==> src/rtl/fpga_temperature_monitor_pkg.sv <==
// rtl/fpga_temperature_monitor_pkg.sv - shared types and timing helpers for the temperature monitor
package temp_mon_pkg;

   localparam int TEMP_W = 8;

   typedef enum logic [1:0] {WAIT, START, CONV, REPORT} state_e;

   function automatic longint calc_ticks(input longint interval_ms, input longint freq_hz);
      return interval_ms * (freq_hz / 1000);
   endfunction

   // Rounded up so a conversion is never sampled before the macro finishes.
   function automatic longint calc_conv_ticks(input longint conv_ns, input longint freq_hz);
      return (conv_ns * freq_hz + 999_999_999) / 1_000_000_000;
   endfunction

endpackage

==> src/rtl/fpga_temperature_monitor_if.sv <==
// rtl/fpga_temperature_monitor_if.sv - control/status and DTR macro signals of the temperature monitor
interface fpga_temperature_monitor_if;
   import temp_mon_pkg::*;

   logic              i_Enable;
   logic              i_Trigger;
   logic              i_ClearMinMax;
   logic [TEMP_W-1:0] i_HighThresh;
   logic [TEMP_W-1:0] o_Temperature;
   logic              o_Valid;
   logic [TEMP_W-1:0] o_TempMin;
   logic [TEMP_W-1:0] o_TempMax;
   logic              o_Alarm;
   logic              o_Busy;
   logic              o_DtrStart;
   logic [TEMP_W-1:0] i_DtrCode;

   modport slave (
      input  i_Enable, i_Trigger, i_ClearMinMax, i_HighThresh, i_DtrCode,
      output o_Temperature, o_Valid, o_TempMin, o_TempMax, o_Alarm, o_Busy, o_DtrStart
   );

   modport master (
      output i_Enable, i_Trigger, i_ClearMinMax, i_HighThresh, i_DtrCode,
      input  o_Temperature, o_Valid, o_TempMin, o_TempMax, o_Alarm, o_Busy, o_DtrStart
   );

endinterface

==> src/rtl/fpga_temperature_monitor_dtr_sampler.sv <==
// rtl/fpga_temperature_monitor_dtr_sampler.sv - DTR macro start pulse and conversion timing
module dtr_sampler
   import temp_mon_pkg::*;
#(
   parameter int CONV_TICKS = 5
) (
   input  logic              i_Clk,
   input  logic              i_Rst,
   input  logic              i_Req,
   input  logic              i_Abort,
   input  logic [TEMP_W-1:0] i_DtrCode,
   output logic              o_DtrStart,
   output logic              o_Done,
   output logic [TEMP_W-1:0] o_Code
);
   localparam int CNT_W = (CONV_TICKS > 1) ? $clog2(CONV_TICKS) : 1;
   localparam logic [CNT_W-1:0] CNT_LAST = CNT_W'(CONV_TICKS - 1);

   logic             busy_q, busy_d;
   logic [CNT_W-1:0] cnt_q, cnt_d;
   logic             last_cycle;

   // Start is combinational so an asynchronous reset of the requester kills it at once.
   assign o_DtrStart = i_Req && !i_Abort;
   assign last_cycle = busy_q && (cnt_q == CNT_LAST);
   assign o_Done     = last_cycle && !i_Abort;
   assign o_Code     = i_DtrCode;

   always_comb begin
      busy_d = busy_q;
      cnt_d  = cnt_q;
      if (i_Abort) begin
         busy_d = 1'b0;
         cnt_d  = '0;
      end else if (o_DtrStart) begin
         busy_d = 1'b1;
         cnt_d  = '0;
      end else if (last_cycle) begin
         busy_d = 1'b0;
         cnt_d  = '0;
      end else if (busy_q) begin
         cnt_d = cnt_q + 1'b1;
      end
   end

   always_ff @(posedge i_Clk or posedge i_Rst) begin
      if (i_Rst) begin
         busy_q <= 1'b0;
         cnt_q  <= '0;
      end else begin
         busy_q <= busy_d;
         cnt_q  <= cnt_d;
      end
   end

endmodule

==> src/rtl/fpga_temperature_monitor.sv <==
// rtl/fpga_temperature_monitor.sv - periodic averaged DTR temperature reporting with min/max and alarm
module fpga_temperature_monitor
   import temp_mon_pkg::*;
#(
   parameter int SYSTEM_FREQUENCY    = 15000000,
   parameter int MEASURE_INTERVAL_MS = 5000,
   parameter int CONV_TIME_NS        = 71000,
   parameter int AVG_LOG2            = 2,
   parameter int HYST                = 2
) (
   input logic i_Clk,
   input logic i_Rst,
   fpga_temperature_monitor_if.slave bus
);
   localparam longint TICKS      = calc_ticks(MEASURE_INTERVAL_MS, SYSTEM_FREQUENCY);
   localparam longint CONV_TICKS = calc_conv_ticks(CONV_TIME_NS, SYSTEM_FREQUENCY);
   localparam int IVL_W = (TICKS > 1) ? $clog2(TICKS) : 1;
   localparam int SMP_W = (AVG_LOG2 > 0) ? AVG_LOG2 : 1;
   localparam int ACC_W = TEMP_W + AVG_LOG2;
   localparam logic [IVL_W-1:0] IVL_LAST = IVL_W'(TICKS - 1);
   localparam logic [SMP_W-1:0] SMP_LAST = SMP_W'((1 << AVG_LOG2) - 1);

   state_e            state_q, state_d;
   logic [IVL_W-1:0]  ivl_q, ivl_d;
   logic [SMP_W-1:0]  smp_q, smp_d;
   logic [ACC_W-1:0]  acc_q, acc_d, acc_sum;
   logic [TEMP_W-1:0] temp_q, temp_d, min_q, min_d, max_q, max_d, thresh_lo, conv_code;
   logic              first_q, first_d, alarm_q, alarm_d;
   logic              req, conv_done, abort;

   assign abort = !bus.i_Enable;

   dtr_sampler #(.CONV_TICKS(int'(CONV_TICKS))) u_sampler (
      .i_Clk      (i_Clk),
      .i_Rst      (i_Rst),
      .i_Req      (req),
      .i_Abort    (abort),
      .i_DtrCode  (bus.i_DtrCode),
      .o_DtrStart (bus.o_DtrStart),
      .o_Done     (conv_done),
      .o_Code     (conv_code)
   );

   always_ff @(posedge i_Clk or posedge i_Rst) begin
      if (i_Rst) state_q <= WAIT;
      else        state_q <= state_d;
   end

   always_comb begin
      state_d = state_q;
      if (abort) begin
         state_d = WAIT;
      end else begin
         case (state_q)
            WAIT:    if (bus.i_Trigger || ivl_q == IVL_LAST) state_d = START;
            START:   state_d = CONV;
            CONV:    if (conv_done) state_d = (smp_q == SMP_LAST) ? REPORT : START;
            REPORT:  state_d = WAIT;
            default: state_d = WAIT;
         endcase
      end
   end

   always_comb begin
      req         = (state_q == START);
      bus.o_Valid = (state_q == REPORT) && bus.i_Enable;
      bus.o_Busy  = (state_q != WAIT);
   end

   // The average is latched on entry to REPORT so it is already visible while o_Valid is high.
   always_comb begin
      ivl_d     = ivl_q;
      smp_d     = smp_q;
      acc_d     = acc_q;
      temp_d    = temp_q;
      min_d     = min_q;
      max_d     = max_q;
      first_d   = first_q;
      alarm_d   = alarm_q;
      acc_sum   = acc_q + ACC_W'(conv_code);
      thresh_lo = (bus.i_HighThresh > TEMP_W'(HYST)) ? bus.i_HighThresh - TEMP_W'(HYST) : '0;
      if (bus.i_ClearMinMax) begin
         min_d   = '1;
         max_d   = '0;
         first_d = 1'b0;
      end
      if (abort) begin
         ivl_d = '0;
         smp_d = '0;
         acc_d = '0;
      end else begin
         case (state_q)
            WAIT: ivl_d = (state_d == START) ? '0 : ivl_q + 1'b1;
            CONV: if (conv_done) begin
               acc_d = acc_sum;
               smp_d = smp_q + 1'b1;
               if (smp_q == SMP_LAST) temp_d = TEMP_W'(acc_sum >> AVG_LOG2);
            end
            REPORT: begin
               ivl_d = '0;
               smp_d = '0;
               acc_d = '0;
               if (bus.i_ClearMinMax || !first_q) begin
                  min_d   = temp_q;
                  max_d   = temp_q;
                  first_d = 1'b1;
               end else begin
                  if (temp_q < min_q) min_d = temp_q;
                  if (temp_q > max_q) max_d = temp_q;
               end
               if (temp_q >= bus.i_HighThresh) alarm_d = 1'b1;
               else if (temp_q < thresh_lo)    alarm_d = 1'b0;
            end
            default: ;
         endcase
      end
   end

   always_ff @(posedge i_Clk or posedge i_Rst) begin
      if (i_Rst) begin
         ivl_q   <= '0;
         smp_q   <= '0;
         acc_q   <= '0;
         temp_q  <= '0;
         min_q   <= '1;
         max_q   <= '0;
         first_q <= 1'b0;
         alarm_q <= 1'b0;
      end else begin
         ivl_q   <= ivl_d;
         smp_q   <= smp_d;
         acc_q   <= acc_d;
         temp_q  <= temp_d;
         min_q   <= min_d;
         max_q   <= max_d;
         first_q <= first_d;
         alarm_q <= alarm_d;
      end
   end

   assign bus.o_Temperature = temp_q;
   assign bus.o_TempMin     = min_q;
   assign bus.o_TempMax     = max_q;
   assign bus.o_Alarm       = alarm_q;

endmodule
==> src/flat_wrapper.sv <==
// flat-port wrapper written by rule: the top's interface ports become plain ports
module fpga_temperature_monitor_flat import temp_mon_pkg::*;
#(
   parameter int SYSTEM_FREQUENCY    = 15000000,
   parameter int MEASURE_INTERVAL_MS = 5000,
   parameter int CONV_TIME_NS        = 71000,
   parameter int AVG_LOG2            = 2,
   parameter int HYST                = 2
)
  (i_Clk, i_Rst, bus_i_Enable, bus_i_Trigger, bus_i_ClearMinMax, bus_i_HighThresh, bus_i_DtrCode, bus_o_Temperature, bus_o_Valid, bus_o_TempMin, bus_o_TempMax, bus_o_Alarm, bus_o_Busy, bus_o_DtrStart);
  fpga_temperature_monitor_if bus_i ();
  input logic i_Clk;
  input logic i_Rst;
  input wire logic [$bits(bus_i.i_Enable)-1:0] bus_i_Enable;
  input wire logic [$bits(bus_i.i_Trigger)-1:0] bus_i_Trigger;
  input wire logic [$bits(bus_i.i_ClearMinMax)-1:0] bus_i_ClearMinMax;
  input wire logic [$bits(bus_i.i_HighThresh)-1:0] bus_i_HighThresh;
  input wire logic [$bits(bus_i.i_DtrCode)-1:0] bus_i_DtrCode;
  output wire logic [$bits(bus_i.o_Temperature)-1:0] bus_o_Temperature;
  output wire logic [$bits(bus_i.o_Valid)-1:0] bus_o_Valid;
  output wire logic [$bits(bus_i.o_TempMin)-1:0] bus_o_TempMin;
  output wire logic [$bits(bus_i.o_TempMax)-1:0] bus_o_TempMax;
  output wire logic [$bits(bus_i.o_Alarm)-1:0] bus_o_Alarm;
  output wire logic [$bits(bus_i.o_Busy)-1:0] bus_o_Busy;
  output wire logic [$bits(bus_i.o_DtrStart)-1:0] bus_o_DtrStart;
  assign bus_i.i_Enable = bus_i_Enable;
  assign bus_i.i_Trigger = bus_i_Trigger;
  assign bus_i.i_ClearMinMax = bus_i_ClearMinMax;
  assign bus_i.i_HighThresh = bus_i_HighThresh;
  assign bus_i.i_DtrCode = bus_i_DtrCode;
  assign bus_o_Temperature = bus_i.o_Temperature;
  assign bus_o_Valid = bus_i.o_Valid;
  assign bus_o_TempMin = bus_i.o_TempMin;
  assign bus_o_TempMax = bus_i.o_TempMax;
  assign bus_o_Alarm = bus_i.o_Alarm;
  assign bus_o_Busy = bus_i.o_Busy;
  assign bus_o_DtrStart = bus_i.o_DtrStart;
  fpga_temperature_monitor #(.SYSTEM_FREQUENCY(SYSTEM_FREQUENCY), .MEASURE_INTERVAL_MS(MEASURE_INTERVAL_MS), .CONV_TIME_NS(CONV_TIME_NS), .AVG_LOG2(AVG_LOG2), .HYST(HYST)) u_core (.i_Clk(i_Clk), .i_Rst(i_Rst), .bus(bus_i));
endmodule
==> config.mk <==
export PLATFORM = ihp-sg13g2
export DESIGN_NAME = fpga_temperature_monitor_flat
export DESIGN_NICKNAME = d
export VERILOG_FILES = /design/src/rtl/fpga_temperature_monitor_pkg.sv /design/src/rtl/fpga_temperature_monitor_if.sv /design/src/rtl/fpga_temperature_monitor_dtr_sampler.sv /design/src/rtl/fpga_temperature_monitor.sv /design/src/flat_wrapper.sv
export SDC_FILE = /design/constraint.sdc
export NUM_CORES = 1
export LEC_CHECK = 0
export ABC_AREA = 1
export BUFFER_PORTS_ARGS = -buffer_cell sg13g2_buf_2
export CAP_MARGIN = 20
export CORE_ASPECT_RATIO = 0.5
export CORE_MARGIN = 20
export CORE_UTILIZATION = 50
export CTS_BUF_LIST = sg13g2_buf_4 sg13g2_buf_8
export DETAILED_ROUTE_END_ITERATION = 7
export PLACE_DENSITY = 0.7
export SETUP_SLACK_MARGIN = 0.1
export SLEW_MARGIN = 20
export SYNTH_ARGS = -nofsm -noshare
export SYNTH_HDL_FRONTEND = slang
export SYNTH_SLANG_ARGS = --single-unit
==> constraint.sdc <==
create_clock -name i_Clk -period 2.38 [get_ports i_Clk]
set_input_delay 0.357 -clock i_Clk [delete_from_list [all_inputs] [get_ports i_Clk]]
set_output_delay 0.357 -clock i_Clk [all_outputs]
set_load 0.03 [all_outputs]
==> results.json, run 1 <==
{
  "status": "complete, but fails checks",
  "violations": "fanout limit",
  "period_share_pct": 86.8,
  "antennaDiodeCount": 0,
  "final_common_cell": "nand2_1",
  "drt-total-wl_mm": 14.1,
  "setup-violations-final": 0,
  "min_to": "u_core.ivl_q[21]",
  "metal2_length_mm": 7.40,
  "cts_tree": "done",
  "finalWeightedCongestion": 0.501,
  "grt_setup_unrepaired": "no",
  "leakage_nw": 406,
  "grt_overflow": 0,
  "syn_area_um2": 7970,
  "drt.antenna.violating_nets": 0,
  "wl_per_cell_um": 21.4,
  "cts.repair.resized": 0,
  "vias": 3916,
  "crit_type": "flip-flop to flip-flop",
  "cp-end-kind": "flip-flop",
  "dr_wl_metal3_mm": 6.50,
  "portBuffers": 48,
  "synth_seq_cells": 79,
  "yosys_warnings": 1,
  "drt_pass1_iterations": 4,
  "avgSynthCellArea_um2": 13.8,
  "critPathRequiredTime_ps": 2490,
  "start_kind": "flip-flop",
  "r2r-start": "u_core.ivl_q[0]",
  "worstPathArrival_ps": 2180,
  "worst_slack_ps": 314,
  "avgViaCountPerCell": 5.93,
  "numCtsBuffers": 17,
  "grt_usage_pct": 6.98,
  "drt-initial-drc-count": 175,
  "ys_seq_area_share_pct": 48.6,
  "dieArea_um2": 28300,
  "ir_drop_mv": 2.90,
  "clockRootBuffer": "buf_8",
  "num_rows": 22,
  "ios": 49,
  "die_h_um": 129,
  "clk_pin_slew_ps": 30,
  "hold_path.class": "flip-flop to flip-flop",
  "nets": 682,
  "grt_pass1_wl_mm": 23.1,
  "skew_ps": 3.83,
  "finalHoldViolCount": 0,
  "place_hpwl_mm": 11.0,
  "syn_nets": 597,
  "regToRegSetupSlack_ps": 310,
  "tightest_slew_ps": 425,
  "fin_crit_ps": 2070,
  "drv_fanout": 1,
  "report.final.slew_viol_count": 0,
  "drcViolationCount": 0,
  "clk_path_buf_depth": 2,
  "fin_setup_tns_ps": 0,
  "syn2layout_area_growth_pct": 12.2,
  "yosysUniqueCellTypes": 27,
  "wl_metal4_um": 242,
  "cap_violations": 0,
  "start_util_pct": 53.8,
  "rr_endpoint": "u_core.ivl_q[26]",
  "grt_max_degree": 17,
  "min_from": "u_core.ivl_q[21]",
  "crit_chain": "nand2_2 -> nor3_2 -> nand4_1 -> buf_2 -> nor3_2 -> nand4_1 -> nor3_2 -> nand4_1 -> nor3_2 -> buf_8 -> nand3_1 -> nand2b_2 -> nand3_1 -> nand2_1",
  "cpMaxStageDelayCell": "nand4_1",
  "numClockSinks": 79,
  "antenna_found_initial": 0,
  "clock.fmax_mhz": 484,
  "holdWs_ps": 283,
  "die_w_um": 219,
  "final_cell_mix": "110 x nand2_1, 94 x inv_1, 79 x dfrbpq_1",
  "netlist_instances": 576,
  "r2r_cells": 14,
  "whs_path_depth": 2,
  "grt_pass1_vias": 3893,
  "crit_fanout": 7,
  "coreArea_um2": 14800,
  "relSlewSlack_pct": 83.0,
  "powerDensity_nw_per_um2": 332,
  "cts.htree.levels": 4,
  "dp_slack_ps": 245,
  "insertion_delay_ps": 230,
  "drive_gt1_share_pct": 11.2,
  "critical_path.max_stage_delay_ps": 270,
  "cp_common_cell": "nor3_2",
  "tap-cell-count": 0
}
[final cells by class]
type | instances | area [µm²]
sequential | 79 | 3870
multi-input combinational | 388 | 3460
clock inverter | 1 | 5.44
clock buffer | 17 | 401
fill | 804 | 5860
timing repair buffer | 81 | 693
inverter | 94 | 513
[registers in the layout, indices dropped and copies added, names as in the netlist]
| register | count |
|---|---|
| u_core.first_q | 1 |
| u_core.smp_q | 2 |
| u_core.u_sampler.cnt_q | 11 |
| u_core.bus.o_TempMax | 8 |
| u_core.acc_q | 10 |
| u_core.bus.o_Alarm | 1 |
| u_core.state_q | 2 |
| u_core.bus.o_Temperature | 8 |
| u_core.bus.o_TempMin | 8 |
| u_core.u_sampler.busy_q | 1 |
| u_core.ivl_q | 27 |
[where the power goes]
part	internal (mW)	switching [mW]
clock	0.520	0.342
combinational	0.0756	0.146
sequential	1.85	0.0272
total	2.45	0.515
[stage by stage]
| step | util [%] | instance area (µm²) | power, mW | cells |
|---|---|---|---|---|
| floorplan | - | 7970 | 2.05 | 576 |
| global placement | 57.4 | 8500 | 2.12 | 639 |
| detailed placement | 57.4 | 8500 | 2.12 | 639 |
| CTS | 60.1 | 8910 | 2.98 | 657 |
| global route | 60.4 | 8940 | 3.06 | 660 |
| finish | 60.4 | 8940 | 2.97 | 660 |
[critical path: cells and delay by family, from the launching register on]
family / cells / cell delay, ps
AND/OR/NAND/NOR: 12 / 1510
buffers and inverters: 2 / 220
flip-flops: 1 / 220
[worst max path at each step]
stage,start,endpoint,slack (ps),depth (start not counted)
2_1_floorplan,i_Rst,u_core.acc_q[0],440,1
3_5_place_dp,u_core.ivl_q[0],u_core.ivl_q[26],240,12
4_1_cts,u_core.ivl_q[0],u_core.ivl_q[26],240,12
6_report,u_core.ivl_q[0],u_core.ivl_q[26],310,14
3_3_place_gp,u_core.ivl_q[0],u_core.ivl_q[26],350,12
5_1_grt,u_core.ivl_q[0],u_core.ivl_q[21],110,14
[synth_stat cells]
cell	n	area, µm²
nand2b_1	13	118
nor3_1	11	99.8
buf_1	13	94.3
or2_1	2	18.1
buf_4	2	29.0
nor3_2	4	65.3
nand2b_2	1	14.5
and2_1	1	9.07
xor2_1	8	116
nand2_2	1	10.9
inv_2	1	7.26
nand3_1	47	426
a221oi_1	1	14.5
nand2_1	110	798
nand3b_1	4	50.8
inv_1	93	506
o21ai_1	74	671
a22oi_1	15	163
nand4_1	7	76.2
nor2_1	36	261
and3_1	1	12.7
a21o_1	1	12.7
nor4_1	9	98.0
dfrbpq_1	79	3870
nor2b_1	1	9.07
xnor2_1	8	116
a21oi_1	33	299
[per-layer routing]
metal | global-route usage, % | share of wire [%]
Metal5 | 0 | 0
Metal4 | 0 | 1.7
Metal3 | 11.3 | 46
Metal2 | 17.5 | 52
[timing repair]
item                                    4_1_cts  5_1_grt
setup buffers                                 0        3
hold buffers                                  0        0
endpoints found under the setup margin        0        7
[kinds of logic (layout without fill, tap and decap cells)]
group / Yosys count / count (layout) / share of synthesized area [%]
and+or+nand+nor: 248 / 248 / 26.0
DFF: 79 / 79 / 48.6
xor gates and xnor gates: 16 / 16 / 2.91
buffers and inverters: 109 / 193 / 7.99
AOI/OAI and AO/OA: 124 / 124 / 14.6
No activity file was read; power rests on OpenSTA's default activity.
==> run 2: changes to the inputs <==
CORE_ASPECT_RATIO = not set   (was 0.5)
==> run 2 against run 1 <==
Against the previous run:
- the run still ends with fanout limit unresolved
- final cell count up 0.91%
- non-clock buffer count up 6
- count of clock-buffer cells in the layout unchanged
- clock power down 2%
- clock skew up 3.6 ps
- hold slack worse by 64 ps
- highest routed layer unchanged
==> results.json, run 2 (synthesized netlist as in run 1, its figures left out) <==
{
  "status": "complete, but fails checks",
  "violations": "fanout limit",
  "ir_drop_mv": 10.9,
  "numClockSinks": 79,
  "numCtsBuffers": 17,
  "crit_end": "u_core.ivl_q[26]",
  "clk_path_buf_depth": 2,
  "report.final.slew_viol_count": 0,
  "antennaDiodeCount": 0,
  "tightest_slew_ps": 329,
  "dieArea_um2": 27600,
  "cts.repair.resized": 0,
  "skew_ps": 7.39,
  "vias": 4041,
  "period_share_pct": 86.2,
  "crit_type": "flip-flop to flip-flop",
  "grt_pass1_vias": 4026,
  "multi_input_area_um2": 3460,
  "powerDensity_nw_per_um2": 330,
  "fin_crit_ps": 2050,
  "dpl.cell_count": 642,
  "p_total_mw": 2.95,
  "drt-total-wl_mm": 14.9,
  "finalHoldViolCount": 0,
  "die_h_um": 166,
  "leakage_nw": 432,
  "start_util_pct": 52.4,
  "grt_usage_pct": 7.40,
  "crit_fanout": 7,
  "top_register": "u_core.ivl_q",
  "cp-startpoint": "u_core.ivl_q[0]",
  "dp_slack_ps": 290,
  "syn2layout_area_growth_pct": 12.5,
  "rr_endpoint": "u_core.ivl_q[26]",
  "hold_path.class": "input port to flip-flop",
  "seq_area_um2": 3870,
  "critPathRequiredTime_ps": 2610,
  "place_hpwl_mm": 11.6,
  "fin_cells": 666,
  "clock.fmax_mhz": 487,
  "fin_setup_tns_ps": 0,
  "portBuffers": 48,
  "grt_overflow": 0,
  "largestRegisters": "u_core.ivl_q x27, u_core.u_sampler.cnt_q x11, u_core.acc_q x10",
  "worstPathArrival_ps": 2280,
  "num_rows": 32,
  "cp_top_family": "simple AND/OR/NAND/NOR gates",
  "ios": 49,
  "crit_chain": "nand2_2 -> nor3_2 -> nand4_1 -> buf_2 -> nor3_2 -> nand4_1 -> nor3_2 -> nand4_1 -> nor3_2 -> nand3_1 -> nand2b_2 -> nand3_1 -> nand2_1",
  "wl_per_cell_um": 22.4,
  "nets": 688,
  "grt_setup_unrepaired": "no",
  "drive_gt1_share_pct": 11.0,
  "cp_common_cell": "nor3_2",
  "cp-end-kind": "flip-flop",
  "drcViolationCount": 0,
  "final_common_cell": "nand2_1",
  "drv_fanout": 1,
  "drt-initial-drc-count": 220,
  "r2r_cells": 13,
  "clk_pin_slew_ps": 30,
  "relSlewSlack_pct": 86.9,
  "tap-cell-count": 0,
  "drt.antenna.violating_nets": 0,
  "start_kind": "flip-flop",
  "final_cell_mix": "110 x nand2_1, 94 x inv_1, 79 x dfrbpq_1",
  "insertion_delay_ps": 340,
  "avgViaCountPerCell": 6.07,
  "r2r-start": "u_core.ivl_q[0]",
  "finalWeightedCongestion": 0.523,
  "cts_tree": "done",
  "cpMaxStageDelayCell": "nor3_2",
  "clockRootBuffer": "buf_4",
  "cap_violations": 0,
  "antenna_found_initial": 0,
  "largest_reg_flops": 27,
  "fillCellCount": 822,
  "cts.htree.levels": 4,
  "drt_pass1_iterations": 4,
  "grt_max_degree": 17,
  "critical_path_depth": 13,
  "regToRegSetupSlack_ps": 330,
  "critical_path.max_stage_delay_ps": 230,
  "cp.buffers_inverters": 1,
  "grt_pass1_wl_mm": 24.2,
  "coreArea_um2": 15200,
  "die_w_um": 166,
  "setup-violations-final": 0,
  "worst_slack_ps": 329
}
run 2: cell count changes in the layout (fill, tap and decap cells not counted), sizes merged:
cell  previous run  this run
buf             98       104
run 2: worst reg2reg max path, stage delays in order (launching register included):
cell	delay (ps)
dfrbpq_1	220
nand2_2	80
nor3_2	150
nand4_1	140
buf_2	110
nor3_2	90
nand4_1	210
nor3_2	170
nand4_1	170
nor3_2	230
nand3_1	190
nand2b_2	50
nand3_1	70
nand2_1	40
run 2: worst min-delay path by stage:
| stage | startpoint | endpoint | cells past startpoint |
|---|---|---|---|
| after global placement | u_core.acc_q[0] | u_core.acc_q[0] | 2 |
| final | bus_i_DtrCode[0] | u_core.acc_q[0] | 3 |
| after global routing | bus_i_DtrCode[0] | u_core.acc_q[0] | 3 |
| after CTS | bus_i_DtrCode[0] | u_core.acc_q[0] | 3 |
| after floorplan | u_core.acc_q[0] | u_core.acc_q[0] | 2 |
| after detailed placement | u_core.acc_q[0] | u_core.acc_q[0] | 2 |
run 2: where the power goes:
group          internal (mW)  switching, mW
Clock                  0.508          0.339
Combinational         0.0755          0.150
Sequential              1.85         0.0291
Total                   2.44          0.517
run 2: cell type report:
class / instances / area share (%)
clock buffers: 17 / 4.37
multi-input cells: 388 / 38.6
inverters: 94 / 5.73
repair buffers: 87 / 8.04
flip-flops and latches: 79 / 43.2
clock inverters: 1 / 0.0607
run 2: metal layers:
metal | routed length [µm] | track usage, %
Metal5 | 0 | 0
Metal4 | 213 | 0
Metal3 | 6790 | 12.1
Metal2 | 7940 | 18.1
run 2: repair_timing:
item | CTS | global route
setup buffers | 0 | 6
hold buffers | 0 | 0
setup endpoints to repair | 0 | 2
hold endpoints to repair | 0 | 0
run 2: stage by stage:
| step | cell area (µm²) | hold WS (ps) | util, % |
|---|---|---|---|
| 6_report | 8960 | 219 | 58.9 |
| 5_1_grt | 8960 | 199 | 58.9 |
| 4_1_cts | 8920 | 202 | 58.6 |
| 3_5_place_dp | 8520 | 278 | 56.0 |
| 3_3_place_gp | 8520 | 270 | 56.0 |
| 2_1_floorplan | 7970 | 261 | - |
==> run 3: changes to the inputs <==
ABC_AREA = not set   (was 1)
CTS_CLUSTER_SIZE = 7   (was not set)
PLACE_DENSITY = 0.69   (was 0.7)
==> run 3 against run 2 <==
Against the previous run:
- the run still ends with fanout limit unresolved
- via count increased by 26%
- non-clock buffer count is 17 higher
- core utilization is 3.8 points lower
- largest power group unchanged
- sequential power down 3%
- die area grew 18%
- combinational power fell by 12%
- clock skew grew 2.9 ps
- register-to-register slack hardly changed
==> results.json, run 3 <==
{
  "status": "complete, but fails checks",
  "violations": "fanout limit",
  "crit_type": "flip-flop to flip-flop",
  "top_register": "u_core.ivl_q",
  "critPathRequiredTime_ps": 2490,
  "rr_endpoint": "u_core.ivl_q[1]",
  "drv_fanout": 1,
  "largestRegisters": "u_core.ivl_q x27, u_core.u_sampler.cnt_q x11, u_core.acc_q x10",
  "relSlewSlack_pct": 83.3,
  "cap_violations": 0,
  "yosysUniqueCellTypes": 33,
  "numCtsBuffers": 17,
  "finalHoldViolCount": 0,
  "seq_area_um2": 3870,
  "cts_tree": "done",
  "tightest_slew_ps": 419,
  "dpl.cell_count": 746,
  "leakage_nw": 579,
  "syn2layout_area_growth_pct": 6.76,
  "num_rows": 36,
  "fin_cells": 764,
  "antenna_found_initial": 0,
  "start_kind": "flip-flop",
  "p_clk_share_pct": 30.0,
  "synth_compound_area_share_pct": 17.6,
  "cts.repair.resized": 0,
  "hold_path.class": "flip-flop to flip-flop",
  "synth_comb_area_leader": "simple AND/OR/NAND/NOR gates",
  "insertion_delay_ps": 230,
  "p_sw_mw": 0.489,
  "synth.most_common_cell": "o21ai_1",
  "ys_top_cells_by_count": "98 x o21ai_1, 79 x dfrbpq_1, 62 x nand2_1, 53 x nor3_1, 46 x buf_1",
  "synth_seq_cells": 79,
  "drt_pass1_iterations": 4,
  "setup-violations-final": 0,
  "synthMuxAreaShare_pct": 1.11,
  "grt_max_degree": 17,
  "grt_pass1_vias": 4929,
  "postCtsSetupBuffers": 0,
  "die_h_um": 180,
  "worstPathArrival_ps": 2150,
  "start_util_pct": 51.6,
  "antennaDiodeCount": 0,
  "seq_power_share_pct": 63.2,
  "wl_per_cell_um": 23.9,
  "cp-end-kind": "flip-flop",
  "power.internal_mw": 2.41,
  "avgViaCountPerCell": 6.64,
  "comb_power_share_pct": 6.8,
  "coreArea_um2": 19100,
  "drive_gt1_share_pct": 9.69,
  "yosys.area_share.simple_pct": 30.5,
  "drt-total-wl_mm": 18.3,
  "nets": 786,
  "report.final.slew_viol_count": 0,
  "yosys_most_used_dff": "dfrbpq_1",
  "clk_pin_slew_ps": 30,
  "clockRootBuffer": "buf_8",
  "ios": 49,
  "wl_metal4_um": 634,
  "grt_overflow": 0,
  "metal2_length_mm": 9.59,
  "drt-initial-drc-count": 319,
  "cp-startpoint": "u_core.u_sampler.cnt_q[6]",
  "grt_setup_unrepaired": "no",
  "drcViolationCount": 0,
  "yosysTopAreaCell": "dfrbpq_1",
  "hold_buffers": 0,
  "avgSynthCellArea_um2": 14.1,
  "syn_area_um2": 9850,
  "numClockSinks": 79,
  "r2r_cells": 10,
  "place_hpwl_mm": 14.1,
  "portBuffers": 48,
  "drt.antenna.violating_nets": 0,
  "clk_path_buf_depth": 2,
  "syn_nets": 721,
  "fillCellCount": 1093,
  "powerDensity_nw_per_um2": 276,
  "largest_reg_flops": 27,
  "fin_setup_tns_ps": 0,
  "clock.fmax_mhz": 490,
  "sw_frac_of_total_pct": 16.9,
  "crit_fanout": 8,
  "finalWeightedCongestion": 0.527,
  "whs_path_depth": 2,
  "dieArea_um2": 32500,
  "period_share_pct": 85.7,
  "ys_seq_area_share_pct": 39.3,
  "grt_usage_pct": 7.58,
  "yosys_warnings": 1,
  "multi_input_area_um2": 5170,
  "grt_pass1_wl_mm": 30.0,
  "min_from": "u_core.ivl_q[3]",
  "ir_drop_mv": 3.17,
  "vias": 5074,
  "final_cell_mix": "98 x o21ai_1, 79 x dfrbpq_1, 62 x nand2_1",
  "skew_ps": 10.3,
  "min_to": "u_core.ivl_q[3]",
  "tap-cell-count": 0,
  "synth_top_area_share_pct": 39.3,
  "synth_xor_area_share_pct": 3.24,
  "final_common_cell": "o21ai_1",
  "netlist_instances": 700,
  "synth_area_leaders": "dfrbpq_1 39%, o21ai_1 9.0%, nor3_1 4.9%, nand2_1 4.6%, buf_1 3.4%",
  "regToRegSetupSlack_ps": 340,
  "dr_wl_metal3_mm": 8.06,
  "die_w_um": 180,
  "fin_crit_ps": 2040,
  "r2r-start": "u_core.u_sampler.cnt_q[6]",
  "cts.htree.levels": 4
}
run 3: routing by layer:
| layer | track usage, % | share of wire (%) | vias up |
|---|---|---|---|
| Metal1 | - | - | 2630 |
| Metal2 | 19.1 | 52 | 2299 |
| Metal3 | 12.0 | 44 | 145 |
| Metal4 | 0.123 | 3.5 | 0 |
| Metal5 | 0 | 0 | - |
run 3: cell families (layout without fill, tap and decap cells):
family,Yosys count,in the layout
buffers and inverters,99,163
AO/OA/AOI/OAI,175,175
AND/OR/NAND/NOR,319,319
XOR/XNOR,22,22
multiplexers,6,6
flip-flops,79,79
run 3: how the worst max path moves through the flow:
| stage | depth (start not counted) | to |
|---|---|---|
| global placement | 10 | u_core.ivl_q[1] |
| floorplan | 1 | u_core.acc_q[0] |
| global route | 10 | u_core.ivl_q[10] |
| finish | 10 | u_core.ivl_q[1] |
| detailed placement | 10 | u_core.ivl_q[1] |
| CTS | 10 | u_core.ivl_q[11] |
run 3: critical path, cell delays in order (launching register included):
cell and delay [ps]:
dfrbpq_1 220, nor4_2 180, nand4_1 250, nor2_2 180, nand3_1 190, a22oi_1 170, or3_1 200, buf_2 160
buf_1 170, o21ai_1 80, a21o_1 120
run 3: cell type report:
type	instances	share of cell area, %
timing repair buffer	104	8.04
sequential	79	36.8
multi-input combinational	522	49.2
inverter	41	2.12
clock buffer	17	3.81
clock inverter	1	0.0518
run 3: power groups by stage:
stage	Combinational, mW	Sequential, mW	Clock [mW]
finish	0.198	1.83	0.868
detailed placement	0.197	1.85	0
CTS	0.198	1.83	0.885
global placement	0.191	1.85	0
floorplan	0.168	1.85	0
global route	0.220	1.83	0.937
run 3: through the flow:
stage          instance area, µm²  total power [mW]  utilization [%]  setup WS [ps]  hold slack (ps)
6_report                    10500              2.90             55.1            340              298
3_3_place_gp                10100              2.04             53.0            452              290
2_1_floorplan                9850              2.01                -            444              271
5_1_grt                     10500              2.99             55.1            173              320
4_1_cts                     10500              2.91             55.1            345              298
3_5_place_dp                10100              2.04             53.0            363              295
